File: src/rtl/wb_register_file.sv
// Write-back stage and 32-entry architectural register file for the 5-stage
// MIPS pipeline: selects the write-back value, commits it, and serves two
// ID-stage read ports plus a debug read port with write-first bypass.
module wb_register_file #(
    parameter int DATA_W = 32,
    parameter int ADDR_W = 5
) (
    input  logic              clk,
    input  logic              reset,
    input  logic [DATA_W-1:0] inLoadWordDividerMEM,
    input  logic [DATA_W-1:0] inAluLatch,
    input  logic [DATA_W-1:0] inPcPlus8,
    input  logic [ADDR_W-1:0] inMuxRtRd,
    input  logic              inRegWrite,
    input  logic [1:0]        inMemtoReg,
    input  logic [ADDR_W-1:0] inReadRs,
    input  logic [ADDR_W-1:0] inReadRt,
    input  logic [ADDR_W-1:0] inDbgAddr,
    output logic [DATA_W-1:0] outRsData,
    output logic [DATA_W-1:0] outRtData,
    output logic [DATA_W-1:0] outDbgData,
    output logic [DATA_W-1:0] outWbData,
    output logic              outWbValid
);

    localparam int unsigned NREGS = 2 ** ADDR_W;

    logic [DATA_W-1:0] regs [NREGS];

    // Register 0 is hardwired to zero; a matching in-flight write wins over
    // the stored value so ID sees the result in the same cycle.
    function automatic logic [DATA_W-1:0] readPort(
        input logic [ADDR_W-1:0] addr,
        input logic [DATA_W-1:0] stored,
        input logic [ADDR_W-1:0] wrAddr,
        input logic              wrValid,
        input logic [DATA_W-1:0] wrData
    );
        if (addr == '0)
            return '0;
        else if (wrValid && (addr == wrAddr))
            return wrData;
        else
            return stored;
    endfunction

    // Write-back source select and qualification of the register write.
    always_comb begin
        outWbData = inAluLatch;
        case (inMemtoReg)
            2'b01:   outWbData = inLoadWordDividerMEM;
            2'b10:   outWbData = inPcPlus8;
            default: outWbData = inAluLatch;
        endcase
        outWbValid = inRegWrite && (inMuxRtRd != '0) && !reset;
    end

    // Register file update: reset clears everything and drops the write.
    always_ff @(posedge clk) begin
        if (reset) begin
            for (int unsigned i = 0; i < NREGS; i++)
                regs[ADDR_W'(i)] <= '0;
        end else if (outWbValid) begin
            regs[inMuxRtRd] <= outWbData;
        end
    end

    // Combinational zero-latency read ports with write-first bypass.
    always_comb begin
        outRsData  = readPort(inReadRs,  regs[inReadRs],  inMuxRtRd, outWbValid, outWbData);
        outRtData  = readPort(inReadRt,  regs[inReadRt],  inMuxRtRd, outWbValid, outWbData);
        outDbgData = readPort(inDbgAddr, regs[inDbgAddr], inMuxRtRd, outWbValid, outWbData);
    end

endmodule

File: config.mk
export PLATFORM = asap7
export DESIGN_NAME = wb_register_file
export DESIGN_NICKNAME = d
export VERILOG_FILES = /design/src/rtl/wb_register_file.sv
export SDC_FILE = /design/constraint.sdc
export NUM_CORES = 2
export LEC_CHECK = 0
export BUFFER_PORTS_ARGS = -buffer_cell BUFx4_ASAP7_75t_R
export CAP_MARGIN = 20
export CORE_ASPECT_RATIO = 1.75
export CORE_UTILIZATION = 50
export CORNER = TC
export DETAILED_ROUTE_END_ITERATION = 7
export GPL_TIMING_DRIVEN = 0
export PLACE_DENSITY_LB_ADDON = 0.2
export SETUP_SLACK_MARGIN = 20.0
export SYNTH_ARGS = -nofsm -noshare
export SYNTH_HDL_FRONTEND = slang
export SYNTH_SLANG_ARGS = --single-unit
File: constraint.sdc
# times in ps, capacitances in fF
create_clock -name clk -period 650 [get_ports clk]
set_clock_uncertainty 5 [all_clocks]
set_input_delay 130 -clock clk [delete_from_list [all_inputs] [get_ports clk]]
set_output_delay 130 -clock clk [all_outputs]
set_load 1 [all_outputs]
File: asap7_excerpts/config.mk
# From asap7/config.mk (excerpt)
# A value set with ?= is a default, which the design's own settings replace.
export DONT_USE_CELLS          = *x1p*_ASAP7* *xp*_ASAP7*
export DONT_USE_CELLS          += SDF* ICG*
export IO_PLACER_H             ?= M4
export IO_PLACER_V             ?= M5
export PLACE_DENSITY ?= 0.60
export MIN_ROUTING_LAYER       ?= M2
export MIN_CLK_ROUTING_LAYER   ?= M4
export MAX_ROUTING_LAYER       ?= M7
File: asap7_excerpts/tech.lef
# From asap7/lef/asap7_tech_1x_201209.lef (excerpt)
LAYER M2
  TYPE ROUTING ;
  DIRECTION HORIZONTAL ;
  WIDTH 0.018 ;
  PITCH 0.045 0.036 ;
END M2
LAYER M3
  TYPE ROUTING ;
  DIRECTION VERTICAL ;
  PITCH 0.036 ;
  WIDTH 0.018 ;
END M3
LAYER M4
  TYPE ROUTING ;
  DIRECTION HORIZONTAL ;
  PITCH 0.048 ;
  WIDTH 0.024 ;
END M4
LAYER M5
  TYPE ROUTING ;
  DIRECTION VERTICAL ;
  PITCH 0.048 ;
  WIDTH 0.024 ;
END M5
LAYER M6
  TYPE ROUTING ;
  DIRECTION HORIZONTAL ;
  PITCH 0.064 ;
  WIDTH 0.032 ;
END M6
LAYER M7
  TYPE ROUTING ;
  DIRECTION VERTICAL ;
  PITCH 0.064 ;
  WIDTH 0.032 ;
  TYPE ROUTING ;
  DIRECTION VERTICAL ;
END M7
# From asap7/lef/asap7sc7p5t_28_R_1x_220121a.lef (excerpt)
SITE asap7sc7p5t
  CLASS CORE ;
  SIZE 0.054 BY 0.270 ;
END asap7sc7p5t
File: asap7_excerpts/setRC.tcl
# From asap7/setRC.tcl (excerpt)
# Resistance in kohm and capacitance in fF, per um of wire. Final timing uses extracted values instead.
set_layer_rc -layer M2 -resistance 4.62311E-02 -capacitance 1.84542E-01
set_layer_rc -layer M3 -resistance 3.63251E-02 -capacitance 1.53955E-01
set_layer_rc -layer M4 -resistance 2.03083E-02 -capacitance 1.89434E-01
set_layer_rc -layer M5 -resistance 1.93005E-02 -capacitance 1.71593E-01
set_layer_rc -layer M6 -resistance 1.18619E-02 -capacitance 1.76146E-01
set_layer_rc -layer M7 -resistance 1.25311E-02 -capacitance 1.47030E-01
set_wire_rc -signal -resistance 3.23151E-02 -capacitance 1.73323E-01
set_wire_rc -clock -resistance 5.13971E-02 -capacitance 1.44549E-01
File: asap7_excerpts/cells.lib
/* Excerpt of the cell library that the flow read, with its values unchanged. It holds, for a
   selection of cell families, the type with the most instances after synthesis. Some cells of the
   worst setup path after layout are included. Delay tables are given for some arcs of that path.
   Units and nominal conditions, the same in each file, are given once. Other cells, attributes and
   tables are omitted. */
/* asap7/lib/NLDM/asap7sc7p5t_INVBUF_RVT_TT_nldm_220122.lib.gz */
library (asap7sc7p5t_INVBUF_RVT_TT_nldm_211120) {
  delay_model : table_lookup;
  capacitive_load_unit (1,ff);
  leakage_power_unit : "1pW";
  time_unit : "1ps";
  voltage_unit : "1V";
  nom_temperature : 25;
  nom_voltage : 0.7;
  operating_conditions (PVT_0P7V_25C) {
    process : 1;
    temperature : 25;
    voltage : 0.7;
  }
  lu_table_template (delay_template_7x7_x1) {
    variable_1 : input_net_transition;
    variable_2 : total_output_net_capacitance;
  }
  cell (INVx3_ASAP7_75t_R) {
    area : 0.0729;
    pin (Y) {
      direction : output;
      function : "!A";
      timing () {
        related_pin : "A";
        timing_sense : negative_unate;
        timing_type : combinational;
        cell_rise (delay_template_7x7_x1) {
          index_1 ("5, 10, 20, 40, 80, 160, 320");
          index_2 ("1.44, 2.88, 5.76, 11.52, 23.04, 46.08, 92.16");
          values ( \
            "5.67439, 7.67368, 11.4875, 19.1466, 34.3457, 64.7798, 125.608", \
            "7.34111, 9.49277, 13.3293, 20.9663, 36.239, 66.6244, 127.381", \
            "9.74644, 12.6132, 17.0909, 24.6852, 39.9343, 70.3694, 131.102", \
            "12.9711, 17.0825, 23.2044, 32.3012, 47.6313, 77.7937, 138.528", \
            "17.4145, 23.0968, 31.5099, 44.1466, 62.6598, 93.1157, 153.597", \
            "23.4806, 31.1677, 43.0006, 60.4669, 86.3194, 123.729, 184.515", \
            "31.9777, 42.3692, 58.5089, 82.7628, 118.345, 170.344, 244.917" \
          );
        }
      }
    }
    pin (A) {
      direction : input;
      capacitance : 1.76686;
    }
  }
}
/* asap7/lib/NLDM/asap7sc7p5t_OA_RVT_TT_nldm_211120.lib.gz */
library (asap7sc7p5t_OA_RVT_TT_nldm_211120) {
  cell (OA211x2_ASAP7_75t_R) {
    area : 0.11664;
    leakage_power () {
      value : 158.446;
    }
    pin (Y) {
      direction : output;
      function : "(A1 * B * C) + (A2 * B * C)";
    }
    pin (A1) {
      direction : input;
      capacitance : 0.488092;
    }
    pin (A2) {
      direction : input;
      capacitance : 0.516908;
    }
    pin (B) {
      direction : input;
      capacitance : 0.393812;
    }
    pin (C) {
      direction : input;
      capacitance : 0.404454;
    }
  }
}
/* asap7/lib/NLDM/asap7sc7p5t_SIMPLE_RVT_TT_nldm_211120.lib.gz */
library (asap7sc7p5t_SIMPLE_RVT_TT_nldm_211120) {
  lu_table_template (delay_template_7x7_x1) {
    variable_1 : input_net_transition;
    variable_2 : total_output_net_capacitance;
  }
  cell (NAND2x1_ASAP7_75t_R) {
    area : 0.08748;
    leakage_power () {
      value : 91.2355;
    }
    pin (Y) {
      direction : output;
      function : "(!A) + (!B)";
    }
    pin (A) {
      direction : input;
      capacitance : 0.990183;
    }
    pin (B) {
      direction : input;
      capacitance : 0.990331;
    }
  }
  cell (NAND2x2_ASAP7_75t_R) {
    area : 0.1458;
    pin (Y) {
      direction : output;
      function : "(!A) + (!B)";
      timing () {
        related_pin : "B";
        timing_sense : negative_unate;
        timing_type : combinational;
        cell_fall (delay_template_7x7_x1) {
          index_1 ("5, 10, 20, 40, 80, 160, 320");
          index_2 ("1.44, 2.88, 5.76, 11.52, 23.04, 46.08, 92.16");
          values ( \
            "6.6907, 8.81824, 12.998, 21.2762, 37.8452, 70.8431, 136.907", \
            "8.28015, 10.4692, 14.6821, 22.9604, 39.4887, 72.4821, 138.552", \
            "10.3667, 13.2746, 17.8812, 26.0806, 42.7069, 75.7396, 141.691", \
            "13.0418, 17.0663, 23.338, 32.9277, 49.4609, 82.2981, 148.243", \
            "16.1875, 21.5632, 30.1308, 43.3229, 62.8955, 95.7651, 161.889", \
            "19.5109, 26.8865, 38.7054, 56.6255, 83.0097, 122.877, 189.065", \
            "21.7025, 32.0302, 47.9906, 72.6383, 109.152, 162.403, 242.43" \
          );
        }
      }
    }
    pin (A) {
      direction : input;
      capacitance : 1.92205;
    }
    pin (B) {
      direction : input;
      capacitance : 2.03952;
    }
  }
  cell (OR3x1_ASAP7_75t_R) {
    area : 0.08748;
    leakage_power () {
      value : 98.7865;
    }
    pin (Y) {
      direction : output;
      function : "(A) + (B) + (C)";
    }
    pin (A) {
      direction : input;
      capacitance : 0.591509;
    }
    pin (B) {
      direction : input;
      capacitance : 0.553062;
    }
    pin (C) {
      direction : input;
      capacitance : 0.553348;
    }
  }
}
# ---- Cells and area after synthesis, for the excerpt's cell types
# lib_cell count total_area_um2
set synth_cell_usage {}
lappend synth_cell_usage {NAND2x1 1435 125.534}
lappend synth_cell_usage {OR3x1 1419 124.134}
lappend synth_cell_usage {OA211x2 1306 152.332}
lappend synth_cell_usage {INVx3 1 0.073}
lappend synth_cell_usage {{types not in the excerpt (35)} 5177 663.434}
lappend synth_cell_usage {total 9338 1065.506}

# ---- Slew, load and delay along the final worst setup path
# Extracted parasitics: loads include the wires, and delays are computed at the effective capacitance, not at the whole load.
dict set report layout_launch {
  kind {input -> output}
  input_arrival_ps 130.0
}
# lib_cell pins edge_in_out wire_delay_in_ps input_transition_ps load_fF arc_delay_ps t_out_ps
set layout_path_arcs {}
lappend layout_path_arcs {BUFx4 {A -> Y} {fall -> fall} 0.1 0.2 10.60 28.9 159.0}
lappend layout_path_arcs {INVx3 {A -> Y} {fall -> rise} 9.0 41.4 17.09 35.1 203.1}
lappend layout_path_arcs {NAND2x2 {B -> Y} {rise -> fall} 10.7 70.3 12.67 41.9 255.7}
lappend layout_path_arcs {BUFx3 {A -> Y} {fall -> fall} 2.1 57.0 19.98 49.8 307.6}
lappend layout_path_arcs {OR3x1 {A -> Y} {fall -> fall} 10.8 64.0 3.85 52.9 371.3}
lappend layout_path_arcs {OA211x2 {C -> Y} {fall -> fall} 1.1 35.5 3.21 52.6 425.0}
lappend layout_path_arcs {AO32x1 {B1 -> Y} {fall -> fall} 1.0 22.2 1.52 36.9 462.9}
lappend layout_path_arcs {OA21x2 {A2 -> Y} {fall -> fall} 0.2 17.4 3.05 31.0 494.1}
lappend layout_path_arcs {BUFx4 {A -> Y} {fall -> fall} 0.7 18.1 1.14 28.6 523.4}
dict set report layout_capture {
  t_arrival_ps 523.5
  required_ps 515.0
  slack_ps -8.5
}

==> results.sh <==
export IMPL_io_pins=250
export IMPL_synthTopCellsByArea="DFFHQNx1 (27%), OA211x2 (14%), NAND2x1 (12%)"
export IMPL_area_growth_pct=6.89
export IMPL_status="complete, but fails checks"
export IMPL_path_max_fanout=10
export IMPL_power_per_cell_area_nw_per_um2=4170
export IMPL_ys_ff_latch=992
export IMPL_largest_register_ffs=992
export IMPL_p_leak_nw=1080
export IMPL_num_rows=225
export IMPL_clock_fmax_mhz=1520
export IMPL_worstMarginPinSlew_ps=218
export IMPL_drcViolationCount=0
export IMPL_grt_max_degree=29
export IMPL_period_minus_slack_ps=658
export IMPL_required_ps=515
export IMPL_fin_nets=9750
export IMPL_hold_buffers=0
export IMPL_grt_use_total_pct=31.1
export IMPL_end_kind="output port"
export IMPL_cts_made_buffers=49
export IMPL_tns_ps=-108
export IMPL_ys_warn_count=1
export IMPL_hold_viol=0
export IMPL_reg_largest_list="regs (992)"
export IMPL_start_kind="input port"
export IMPL_hp_class="register to register"
export IMPL_htree_num_levels=2
export IMPL_drt_initial_drc_count=4941
export IMPL_dieArea_um2=2330
export IMPL_grt_pass1_wl_mm=78.9
export IMPL_violations="setup timing"
export IMPL_clkSinkCount=992
export IMPL_drt_total_wl_mm=63.8
export IMPL_cts_tree="built"
export IMPL_drt_wirelength_per_cell_um=6.24
export IMPL_syn_avg_cell_area_um2=0.114
export IMPL_clk_latency_ps=110
export IMPL_coreArea_um2=2120
export IMPL_ys_flop_type="DFFHQNx1"
export IMPL_drive_above_1_share_pct=33.4
export IMPL_cts_buffer_depth=3
export IMPL_seq_area_frac_synth_pct=27.1
export IMPL_cts_reportedPaths_clkPinSlew_ps=20
export IMPL_synthArstFlopShare_pct=0
export IMPL_dp_hpwl_mm=51.1
export IMPL_ant_nets=0
export IMPL_whs_ps=57.8
export IMPL_firstDrtPassIters=6
export IMPL_ir_drop_mv=3.02
export IMPL_maxSlewHeadroom_pct=32.0
export IMPL_slew_viol_final=0
export IMPL_vias=115000
export IMPL_cts_root_buf="BUFx16f"
export IMPL_synth_top_cell_area_share_pct=27.1
export IMPL_fin_crit_sh_pct=101
export IMPL_gp_congestion=0.931
export IMPL_power_mw=4.75
export IMPL_top_register="regs"
export IMPL_netlist_cell_type_count=39
export IMPL_arrival_ps=523
export IMPL_via_per_inst=11.2
export IMPL_synth_top_area_cell="DFFHQNx1"
export IMPL_critical_path_class="input port to output port"
export IMPL_finalWorstSetupSlack_ps=-8.46
export IMPL_die_y_um=63.1
export IMPL_fp_dieW_um=36.9
export IMPL_netlist_area_um2=1070
export IMPL_finalSetupViolCount=29
export IMPL_n_antenna_cell=0
export IMPL_start_util_pct=50.4
export IMPL_netlist_instances=9338
export IMPL_grt_pass1_vias=90500
export IMPL_synthesis_nets=9459
export IMPL_rsz0062_at_grt="true"
export IMPL_port_buffers=236
export IMPL_drv_cap=0
export IMPL_overflow=0
==> routing by layer <==
metal	routed length (µm)	GRT usage, %	up-vias
M1	-	-	33400
M2	13500	47.3	57100
M3	24600	53.0	16800
M4	11700	19.5	5905
M5	11400	32.4	1050
M6	1100	1.99	391
M7	1600	5.32	-
==> layout by cell type, fill, tap and decap left out, drive strengths merged, types with 34 or more instances in the layout <==
master	n
OA33	34
INV	774
OR4	40
OA21	266
AO32	49
OR2	36
NAND2	1435
AO221	77
DFFHQN	992
BUF	1399
OAI21	1010
AND2	66
OR3	1419
AO21	322
OA211	1306
AND3	170
NOR2	135
==> final timing paths <==
path,cells past startpoint,slack [ps],end,from
worst max-delay path,9,-8,outDbgData[19],inDbgAddr[4]
worst min-delay path,2,58,regs[12][2],regs[12][2]
worst max register to register,2,485,regs[27][4],regs[27][4]
worst min register to register,2,58,regs[12][2],regs[12][2]
==> critical path, stage by stage <==
cell     delay [ps]
BUFx4            29
INVx3            35
NAND2x2          42
BUFx3            50
OR3x1            53
OA211x2          53
AO32x1           37
OA21x2           31
BUFx4            29
==> per-stage QoR <==
stage | cell area [µm²] | std cells | setup slack [ps] | utilization, %
after floorplan | 1070 | 9338 | 156 | -
after global placement | 1110 | 10100 | -54.9 | 52.3
after detailed placement | 1110 | 10100 | -52.8 | 52.3
after CTS | 1140 | 10200 | 19.6 | 53.7
after global routing | 1140 | 10200 | 0.987 | 53.8
final | 1140 | 10200 | -8.46 | 53.8
==> Yosys cell counts (7+ instances only) <==
| cell | count |
|---|---|
| NOR2x1 | 134 |
| AO21x1 | 322 |
| OA221x2 | 13 |
| OA22x2 | 19 |
| OA31x2 | 12 |
| OR4x1 | 40 |
| DFFHQNx1 | 992 |
| BUFx2 | 911 |
| AOI211x1 | 13 |
| BUFx4f | 19 |
| BUFx6f | 23 |
| OR3x1 | 1419 |
| AOI22x1 | 9 |
| AOI21x1 | 16 |
| AND3x1 | 170 |
| AO33x2 | 14 |
| OAI21x1 | 1010 |
| OR2x2 | 36 |
| OA211x2 | 1306 |
| OA33x2 | 34 |
| OA21x2 | 266 |
| AO221x1 | 77 |
| NAND2x1 | 1435 |
| XNOR2x2 | 14 |
| INVx1 | 760 |
| AO32x1 | 49 |
| BUFx3 | 129 |
| AND2x2 | 66 |
| AOI221x1 | 7 |
==> timing repair <==
item | 4_1_cts | 5_1_grt
endpoints found under the setup margin | 86 | 74
cloned | 1 | 1
setup buffers | 1 | 1
pin swaps | 4 | 1
resized for setup | 76 | 88
==> cell families (layout without fill, tap and decap cells) <==
| logic type | after synthesis | in the layout | synth area share (%) |
|---|---|---|---|
| xor+xnor | 15 | 15 | 0.227 |
| simple gates | 3307 | 3307 | 27.2 |
| buf+inv | 1852 | 2180 | 11.1 |
| flops | 992 | 992 | 27.1 |
| compound gates | 3172 | 3172 | 34.3 |
==> area by class of cell <==
type                       instances  area (µm²)
fill                           11800         977
buffer                          1088        87.8
timing repair buffer             240        24.5
clock inverter                    17        3.53
sequential                       992         289
tap                              563        16.4
inverter                         764        33.5
multi-input combinational       6494         658
clock buffer                      71        25.4
==> report_power, final <==
part           total [mW]  internal [mW]  leakage (nW)  switching, mW
clock                1.60          0.891          43.5          0.704
combinational        1.31          0.447           815          0.859
sequential           1.85           1.83           217         0.0245
total                4.75           3.16          1080           1.59
Note: power is estimated with default switching activity, not from simulation.
